`src/rtl/dmem_arb_pkg.sv`:
```
// Shared types and default parameters for the dmem scan arbiter.
package dmem_arb_pkg;

    localparam int DEF_ADDR_W       = 10;
    localparam int DEF_DATA_W       = 32;
    localparam int DEF_LEN_W        = 8;
    localparam int DEF_STARVE_LIMIT = 64;

    // Scan engine FSM states.
    typedef enum logic [1:0] {
        ST_IDLE = 2'd0,
        ST_SCAN = 2'd1,
        ST_DONE = 2'd2
    } arb_state_t;

endpackage

```
`src/rtl/dmem_scan_arbiter_starve_counter.sv`:
```
// Saturating count of consecutive CPU-owned cycles during a scan.
// at_limit_o fires in the cycle whose increment brings (or keeps) the
// count at STARVE_LIMIT, so a flag registered from it is visible in the
// cycle right after the limiting CPU cycle.
module starve_counter
    import dmem_arb_pkg::*;
#(
    parameter int STARVE_LIMIT = DEF_STARVE_LIMIT
) (
    input  logic clk,
    input  logic reset,
    input  logic inc_i,
    input  logic clr_i,
    output logic at_limit_o
);

    localparam int CNT_W = $clog2(STARVE_LIMIT + 1);
    localparam logic [CNT_W-1:0] LIMIT     = CNT_W'(STARVE_LIMIT);
    localparam logic [CNT_W-1:0] LIMIT_M1  = CNT_W'(STARVE_LIMIT - 1);

    logic [CNT_W-1:0] cnt_q;
    logic [CNT_W-1:0] cnt_d;

    // Next count: clear wins, otherwise increment until saturated.
    always_comb begin
        cnt_d = cnt_q;
        if (clr_i) begin
            cnt_d = '0;
        end else if (inc_i && (cnt_q != LIMIT)) begin
            cnt_d = cnt_q + CNT_W'(1);
        end
    end

    // Counter register.
    always_ff @(posedge clk) begin
        if (reset) begin
            cnt_q <= '0;
        end else begin
            cnt_q <= cnt_d;
        end
    end

    assign at_limit_o = inc_i && !clr_i && (cnt_q >= LIMIT_M1);

endmodule

```
`src/rtl/dmem_scan_arbiter.sv`:
```
// Shares the dmem port between the CPU (absolute priority, never stalled)
// and a background engine that copies a window of words into a snapshot
// stream using only the cycles where the CPU does not select dmem.
//
// Handshake: there is no back-pressure. scan_start is a one-cycle request,
// accepted only in IDLE; snap_valid qualifies snap_index/snap_data for
// exactly one cycle per word; scan_done is a one-cycle completion pulse.
module dmem_scan_arbiter
    import dmem_arb_pkg::*;
#(
    parameter int ADDR_W       = DEF_ADDR_W,
    parameter int DATA_W       = DEF_DATA_W,
    parameter int LEN_W        = DEF_LEN_W,
    parameter int STARVE_LIMIT = DEF_STARVE_LIMIT
) (
    input  logic              clk,
    input  logic              reset,
    input  logic              cpu_cs,
    input  logic              cpu_we,
    input  logic [ADDR_W-1:0] cpu_addr,
    input  logic [DATA_W-1:0] cpu_wdata,
    output logic [DATA_W-1:0] cpu_rdata,
    output logic [ADDR_W-1:0] mem_addr,
    output logic [DATA_W-1:0] mem_wdata,
    output logic              mem_we,
    input  logic [DATA_W-1:0] mem_rdata,
    input  logic              scan_start,
    input  logic [ADDR_W-1:0] scan_base,
    input  logic [LEN_W-1:0]  scan_len,
    output logic              snap_valid,
    output logic [LEN_W-1:0]  snap_index,
    output logic [DATA_W-1:0] snap_data,
    output logic              scan_busy,
    output logic              scan_done,
    output logic              starve,
    output logic              torn,
    output logic [1:0]        dbg_state
);

    arb_state_t        state_q, state_d;
    logic [ADDR_W-1:0] base_q, base_d;
    logic [LEN_W-1:0]  len_q, len_d;
    logic [LEN_W-1:0]  ptr_q, ptr_d;
    logic              snap_valid_q, snap_valid_d;
    logic [LEN_W-1:0]  snap_index_q, snap_index_d;
    logic [DATA_W-1:0] snap_data_q, snap_data_d;
    logic              scan_busy_q, scan_busy_d;
    logic              scan_done_q, scan_done_d;
    logic              starve_q, starve_d;
    logic              torn_q, torn_d;

    logic              scan_free;
    logic              cpu_in_scan;
    logic              at_limit;
    logic [ADDR_W-1:0] scan_addr;
    logic [ADDR_W-1:0] wr_offset;
    logic              tear_hit;

    // A scan cycle is free when the CPU leaves the port alone.
    assign scan_free   = (state_q == ST_SCAN) && !cpu_cs;
    assign cpu_in_scan = (state_q == ST_SCAN) && cpu_cs;

    // Window addressing and tear detection wrap modulo 2^ADDR_W.
    assign scan_addr = base_q + ADDR_W'(ptr_q);
    assign wr_offset = cpu_addr - base_q;
    assign tear_hit  = ({{LEN_W{1'b0}}, wr_offset} < {{ADDR_W{1'b0}}, ptr_q});

    // Port mux: CPU owns the port except on free SCAN cycles; the scan never writes.
    assign mem_addr  = scan_free ? scan_addr : cpu_addr;
    assign mem_we    = cpu_cs & cpu_we;
    assign mem_wdata = cpu_wdata;
    assign cpu_rdata = mem_rdata;

    starve_counter #(
        .STARVE_LIMIT(STARVE_LIMIT)
    ) u_starve (
        .clk        (clk),
        .reset      (reset),
        .inc_i      (cpu_in_scan),
        .clr_i      (!cpu_in_scan),
        .at_limit_o (at_limit)
    );

    // Next-state, pointer, snapshot and flag logic.
    always_comb begin
        state_d      = state_q;
        base_d       = base_q;
        len_d        = len_q;
        ptr_d        = ptr_q;
        snap_valid_d = 1'b0;
        snap_index_d = snap_index_q;
        snap_data_d  = snap_data_q;
        starve_d     = starve_q;
        torn_d       = torn_q;
        case (state_q)
            ST_IDLE: begin
                if (scan_start) begin
                    base_d   = scan_base;
                    len_d    = scan_len;
                    ptr_d    = '0;
                    starve_d = 1'b0;
                    torn_d   = 1'b0;
                    state_d  = (scan_len == '0) ? ST_DONE : ST_SCAN;
                end
            end
            ST_SCAN: begin
                if (!cpu_cs) begin
                    snap_valid_d = 1'b1;
                    snap_index_d = ptr_q;
                    snap_data_d  = mem_rdata;
                    ptr_d        = ptr_q + LEN_W'(1);
                    if (ptr_q == len_q - LEN_W'(1)) begin
                        state_d = ST_DONE;
                    end
                end else if (cpu_we && tear_hit) begin
                    torn_d = 1'b1;
                end
                if (at_limit) begin
                    starve_d = 1'b1;
                end
            end
            ST_DONE: begin
                state_d = ST_IDLE;
            end
            default: begin
                state_d = ST_IDLE;
            end
        endcase
        scan_busy_d = (state_d == ST_SCAN);
        scan_done_d = (state_d == ST_DONE);
    end

    // State and output registers; reset aborts any scan in flight.
    always_ff @(posedge clk) begin
        if (reset) begin
            state_q      <= ST_IDLE;
            base_q       <= '0;
            len_q        <= '0;
            ptr_q        <= '0;
            snap_valid_q <= 1'b0;
            snap_index_q <= '0;
            snap_data_q  <= '0;
            scan_busy_q  <= 1'b0;
            scan_done_q  <= 1'b0;
            starve_q     <= 1'b0;
            torn_q       <= 1'b0;
        end else begin
            state_q      <= state_d;
            base_q       <= base_d;
            len_q        <= len_d;
            ptr_q        <= ptr_d;
            snap_valid_q <= snap_valid_d;
            snap_index_q <= snap_index_d;
            snap_data_q  <= snap_data_d;
            scan_busy_q  <= scan_busy_d;
            scan_done_q  <= scan_done_d;
            starve_q     <= starve_d;
            torn_q       <= torn_d;
        end
    end

    assign snap_valid = snap_valid_q;
    assign snap_index = snap_index_q;
    assign snap_data  = snap_data_q;
    assign scan_busy  = scan_busy_q;
    assign scan_done  = scan_done_q;
    assign starve     = starve_q;
    assign torn       = torn_q;
    assign dbg_state  = state_q;

endmodule
```
`config.mk`:
```
export PLATFORM = asap7
export DESIGN_NAME = dmem_scan_arbiter
export DESIGN_NICKNAME = d
export VERILOG_FILES = /design/src/rtl/dmem_arb_pkg.sv /design/src/rtl/dmem_scan_arbiter_starve_counter.sv /design/src/rtl/dmem_scan_arbiter.sv
export SDC_FILE = /design/constraint.sdc
export NUM_CORES = 1
export LEC_CHECK = 0
export BUFFER_PORTS_ARGS = -buffer_cell BUFx2_ASAP7_75t_R
export CORE_ASPECT_RATIO = 1.75
export CORE_MARGIN = 2
export CORE_UTILIZATION = 35
export CORNER = BC
export CTS_CLUSTER_DIAMETER = 50
export DETAILED_ROUTE_END_ITERATION = 16
export GPL_ROUTABILITY_DRIVEN = 0
export PLACE_DENSITY = 0.68
export SYNTH_ARGS = -nofsm -noshare
export SYNTH_HDL_FRONTEND = slang
export SYNTH_HIERARCHICAL = 1
export SYNTH_MINIMUM_KEEP_SIZE = 0
export SYNTH_SLANG_ARGS = --single-unit
```
`constraint.sdc`:
```
# times in ps, capacitances in fF
create_clock -name clk -period 620 [get_ports clk]
set_input_delay 93 -clock clk [delete_from_list [all_inputs] [get_ports clk]]
set_output_delay 93 -clock clk [all_outputs]
set_load 1 [all_outputs]
```
==> results of run 1 <==
[critical path, cell delays in order (launching register included)]
cell and delay [ps]:
DFFHQNx1 72, NOR2x1 20, FAx1 19, INVx1 12, FAx1 23, MAJx2 23
MAJx2 20, MAJx2 18, MAJx2 17, INVx1 9, FAx1 30, XOR2x2 34
AND2x2 14, AO21x1 13, BUFx2 15
[cells in the final DEF, fill, tap and decap left out, types with 3 or more instances in the layout]
cell / n
BUFx2: 155
OR4x1: 5
XNOR2x1: 3
OAI21x1: 10
OR2x2: 40
OR3x1: 11
NOR2x1: 15
AND2x2: 17
AND3x1: 9
OA211x2: 64
FAx1: 4
AOI21x1: 3
OA21x2: 5
AOI211x1: 3
MAJx2: 10
INVx1: 69
OR5x1: 3
XOR2x2: 14
NAND2x1: 36
AO32x1: 4
BUFx4: 9
OA31x2: 4
AO21x1: 26
DFFHQNx1: 78
XNOR2x2: 17
BUFx3: 3
[routing by layer]
layer  GRT usage (%)  vias up  routed length [µm]
M6                 0        0                   0
M4             2.032      152                 123
M1                 -     1946                   -
M7                 0        -                   0
M2             9.758     2508                 517
M3             12.98      270                 835
M5             3.190        0                 136
[layout make-up]
cell class	instances	area (µm²)
flip-flops and latches	78	22.74
clock buffers	13	1.458
repair buffers	157	11.49
multi-input cells	321	35.75
fillers	1020	115.6
well taps	136	3.966
inverters	70	3.091
clock inverters	2	0.1750
[state kept, by name, summed over array words and instances, names as in the netlist]
signal and flops:
u_starve/cnt_q 7, dbg_state 2, snap_data 32, ptr_q 8, len_q 8, snap_index 8
base_q 10, starve 1, torn 1, snap_valid 1
[through the flow]
| step | power (mW) | instance area (µm²) | setup WS [ps] | hold WS (ps) |
|---|---|---|---|---|
| 3_5_place_dp | 0.3595 | 77.04 | 191.2 | 44.82 |
| 5_1_grt | 0.4934 | 78.67 | 123.1 | 47.55 |
| 2_1_floorplan | 0.3332 | 69.34 | 227.8 | 43.85 |
| 6_report | 0.4776 | 78.67 | 139.6 | 45.64 |
| 3_3_place_gp | 0.3593 | 77.04 | 190.8 | 43.91 |
| 4_1_cts | 0.4825 | 78.67 | 134.8 | 45.22 |
[logic make-up after synthesis]
family                   Yosys count  share of synthesized area [%]
AO/OA/AOI/OAI                    128                          21.53
XOR/XNOR                          34                          7.927
adder cells (fa/ha/maj)           14                          3.070
buffers and inverters            173                          15.64
flip-flops                        78                          32.80
AND/OR/NAND/NOR                  145                          19.03
[where the power goes]
group	switching, mW	leakage (nW)	internal (mW)
logic	0.0572	36.4	0.0751
registers	0.0116	12.7	0.207
clock network	0.0691	1.26	0.0574
[worst paths after layout]
path	to	slack [ps]
max	mem_addr[8]	140
min	torn$_SDFFE_PP0P_	46
max reg2reg	ptr_q[3]$_SDFFE_PP0P_	315
min reg2reg	torn$_SDFFE_PP0P_	46
==> metrics, run 1 <==
fin util 40.49%; Post-CTS Setup Inserts 0; Initial Util 35.68%; fmax 2082 MHz; via count 4876; Die Area 331.2 µm²; Main synth FF type DFFHQNx1; Reg2Reg Depth 7; Worst Max-Slew Pin Slew 273.2 ps; post-CTS sizing 0; max_cap viols 0; Die H 22.62 µm; post-route ant nets 0; detailed placer's ending HPWL 1.275 mm; relative slew slack 14.62%; Final Hold Fails 0; I/O pins 219; Syn Area/Cell 0.1212 µm²; die width 14.64 µm; Post-Layout Cell Count 777; Seq/Total Area, Yosys 32.80%; WP data required 527 ps; count of cell types in the netlist 42; Seq cells post-synth 78; synth top area cells DFFHQNx1 (33%), OA211x2 (11%), BUFx2 (10%); endpoint class of the critical path output port; diode count 0; routed len/inst 2.075 µm; Gate Count Post-Synth 572; WP data arrival 387 ps; pin count of the biggest net entering global routing 65; share of layout cells above drive strength 1 54.76%; Worst Hold Launch torn$_SDFFE_PP0P_; global route overflow 0; Hold Crit Depth 2; Mapped Area 69.34 µm²; max-slew violation count 0; vias in the first global route 4674; hold buffers post-CTS 0; Final Critical Period 480.4 ps; Clk pin slew, worst setup/hold paths 18 ps; Area Overhead vs Synth 13.46%; Pleak 50.40 nW; DRT Pass-1 Iters 4; DRC 0; CTS max path bufs 2; Post-Syn Nets 673; CORE AREA 194.3 µm²; Clk Tree Root Cell BUFx4; Worst Clk Skew 2.587 ps; htree depth 3; Max rail drop VDD 1.897 mV; top post-synthesis cells by count BUFx2 (96), DFFHQNx1 (78), INVx1 (69); TritonCTS Buffers 9; Crit Path Class flip-flop to output port; drt total wl 1.612 mm; Total GRT Usage 5.788%; CP startpoint kind flip-flop; critical path peak fanout 12; final count of negative-setup-slack endpoints 0; vias per inst 6.275; status finished clean; post-synth top area cell DFFHQNx1; worst hold path class flip-flop to flip-flop; Critical Path Start ptr_q[0]$_SDFFE_PP0P_; Power Density 6070 nW/µm²; CTS sink cnt 78; row cnt 68; # port buffers 154; reg2reg start dbg_state[1]$_SDFF_PP0_; top cell type's share of synthesized area 32.80%; final net count 738; top-count cell post-synth BUFx2; yosys warns 33; CTS tree built; placed cells 762; fin crit share 77.48%; fraction of registers with async set/reset 0%; Initial DRC Count 111; clock latency on the worst-skew pair 48 ps; Final TNS setup 0 ps; first-pass GRT wire length 2.431 mm; RSZ-0062 raised after global routing false
(Power assumes the default switching activity.)
==> inputs of run 2 (changes only) <==
==> constraint.sdc (replaced) <==
# times in ps, capacitances in fF
create_clock -name clk -period 460 [get_ports clk]
set_input_delay 69 -clock clk [delete_from_list [all_inputs] [get_ports clk]]
set_output_delay 69 -clock clk [all_outputs]
set_load 1 [all_outputs]
==> run 2 against run 1 <==
Final cell count up 0.51%. Power up 41%. Clock power up 60%. Critical path depth unchanged. Routed wire length up 0.62%. Register-to-register slack worse by 140 ps. Flip-flop and latch count unchanged. Critical endpoint unchanged. Largest cell class unchanged.
==> metrics, run 2 (same netlist as run 1, synthesis figures left out) <==
pin count of the biggest net entering global routing 42; Worst Max-Slew Pin Slew 168.2 ps; Max rail drop VDD 2.732 mV; worst hold path class primary input to flip-flop; Clk pin slew, worst setup/hold paths 23 ps; via count 4924; CTS sink cnt 78; fin crit share 97.29%; htree depth 3; Area Overhead vs Synth 15.48%; final count of negative-setup-slack endpoints 0; Post-CTS Setup Inserts 0; Final Hold Fails 0; Initial Util 35.68%; most frequent cells in the layout BUFx2 (154), DFFHQNx1 (76), INVx1 (69); Power Density 8427 nW/µm²; Final Critical Period 447.5 ps; first-pass GRT wire length 2.449 mm; max_cap viols 0; cell mode on critical path MAJx2; total power draw 674.8 µW; RSZ-0062 raised after global routing false; final net count 741; row cnt 68; die width 14.64 µm; vias per inst 6.305; max-slew violation count 0; Clk Tree Root Cell BUFx4; Total GRT Usage 5.820%; Die Area 331.2 µm²; critical path peak fanout 7; CTS tree built; relative slew slack 47.44%; commonest non-fill, non-tap cell in the layout BUFx2; Worst Clk Skew 3.642 ps; diode count 0; Crit Path Class flip-flop to output port; clock latency on the worst-skew pair 51 ps; post-route ant nets 0; critical path cell sequence INVx1 > FAx1 > INVx1 > FAx1 > MAJx2 > MAJx2 > MAJx2 > MAJx2 > INVx1 > FAx1 > XOR2x2 > AND2x2 > AO21x1 > BUFx2; WP data arrival 379 ps; hold buffers post-CTS 0; routed len/inst 2.077 µm; share of layout cells above drive strength 1 55.35%; filler cell count 1038; critical path's top delay family adder cells; drt total wl 1.622 mm; I/O pins 219; CP startpoint kind flip-flop; CORE AREA 194.3 µm²; multi-input logic area 35.75 µm²; Initial DRC Count 145; Reg area 22.77 µm²; detailed placer's ending HPWL 1.303 mm; endpoint class of the critical path output port; CTS max path bufs 2; CP Buf/Inv Count 4; Pleak 51.38 nW; fmax 2235 MHz; # port buffers 154; DRC 0; CP max stage cell DFFHQNx2; global route overflow 0; Die H 22.62 µm; WP data required 391 ps; vias in the first global route 4695; Largest register FFs 32; TritonCTS Buffers 9; max incr delay on CP 58 ps; status finished clean; Final TNS setup 0 ps; DRT Pass-1 Iters 4
[run 2: changes by cell type in the layout (fill, tap and decap cells not counted), moves of 2 or more]
| cell | change |
|---|---|
| CKINVDCx5p33 | +2 |
| BUFx4f | -2 |
| BUFx3 | +2 |
| INVx6 | +2 |
| DFFHQNx2 | +2 |
| DFFHQNx1 | -2 |
[run 2: stage by stage]
step / hold slack, ps / area, µm² / std cells / setup WS [ps] / utilization, %
floorplan: 43.85 / 69.34 / 572 / 91.80 / -
global placement: 43.67 / 77.36 / 765 / 64.07 / 39.81
detailed placement: 44.31 / 77.36 / 765 / 64.24 / 39.81
CTS: 32.04 / 80.04 / 781 / 5.395 / 41.19
global route: 31.98 / 80.07 / 781 / 0.07977 / 41.21
finish: 33.89 / 80.07 / 781 / 12.47 / 41.21
[run 2: worst paths after layout]
kind / from / to / slack [ps] / cells past startpoint
worst max-delay path: ptr_q[1]$_SDFFE_PP0P_ / mem_addr[8] / 12 / 14
worst min register to register: torn$_SDFFE_PP0P_ / torn$_SDFFE_PP0P_ / 45 / 2
worst min-delay path: reset / ptr_q[5]$_SDFFE_PP0P_ / 34 / 2
worst max register to register: dbg_state[1]$_SDFF_PP0_ / ptr_q[3]$_SDFFE_PP0P_ / 178 / 7
[run 2: worst register-to-register path, stage by stage (launching register included)]
cell and delay [ps]:
DFFHQNx1 50, INVx1 18, OR3x1 78, BUFx3 52
OR3x1 30, OR2x2 21, NAND2x1 8, AND3x1 19
[run 2: what timing repair did]
action	4_1_cts	5_1_grt
resized for setup	0	2
setup endpoints to repair	0	1
hold endpoints to repair	0	0
[run 2: per-layer routing]
| metal | part of all wire, % | GRT usage [%] | routed length, µm | vias to the layer above |
|---|---|---|---|---|
| M7 | 0 | 0 | 0 | - |
| M6 | 0 | 0 | 0 | 0 |
| M5 | 8.6 | 3.237 | 139 | 0 |
| M4 | 7.2 | 1.901 | 117 | 150 |
| M3 | 51 | 12.67 | 827 | 284 |
| M2 | 33 | 10.38 | 538 | 2536 |
| M1 | - | - | - | 1954 |
[run 2: power by group]
part | total, mW | switching, mW | internal, mW | leakage [nW]
logic | 0.180 | 0.0785 | 0.101 | 36.9
clock network | 0.202 | 0.113 | 0.0885 | 1.72
registers | 0.294 | 0.0149 | 0.279 | 12.8
[run 2: area by class of cell]
| type | count | area share (%) |
|---|---|---|
| Tap cell | 136 | 4.953 |
| Sequential cell | 78 | 28.44 |
| Multi-Input combinational cell | 321 | 44.65 |
| Inverter | 70 | 3.860 |
| Clock inverter | 6 | 1.657 |
| Clock buffer | 10 | 1.693 |
| Timing Repair Buffer | 160 | 14.75 |
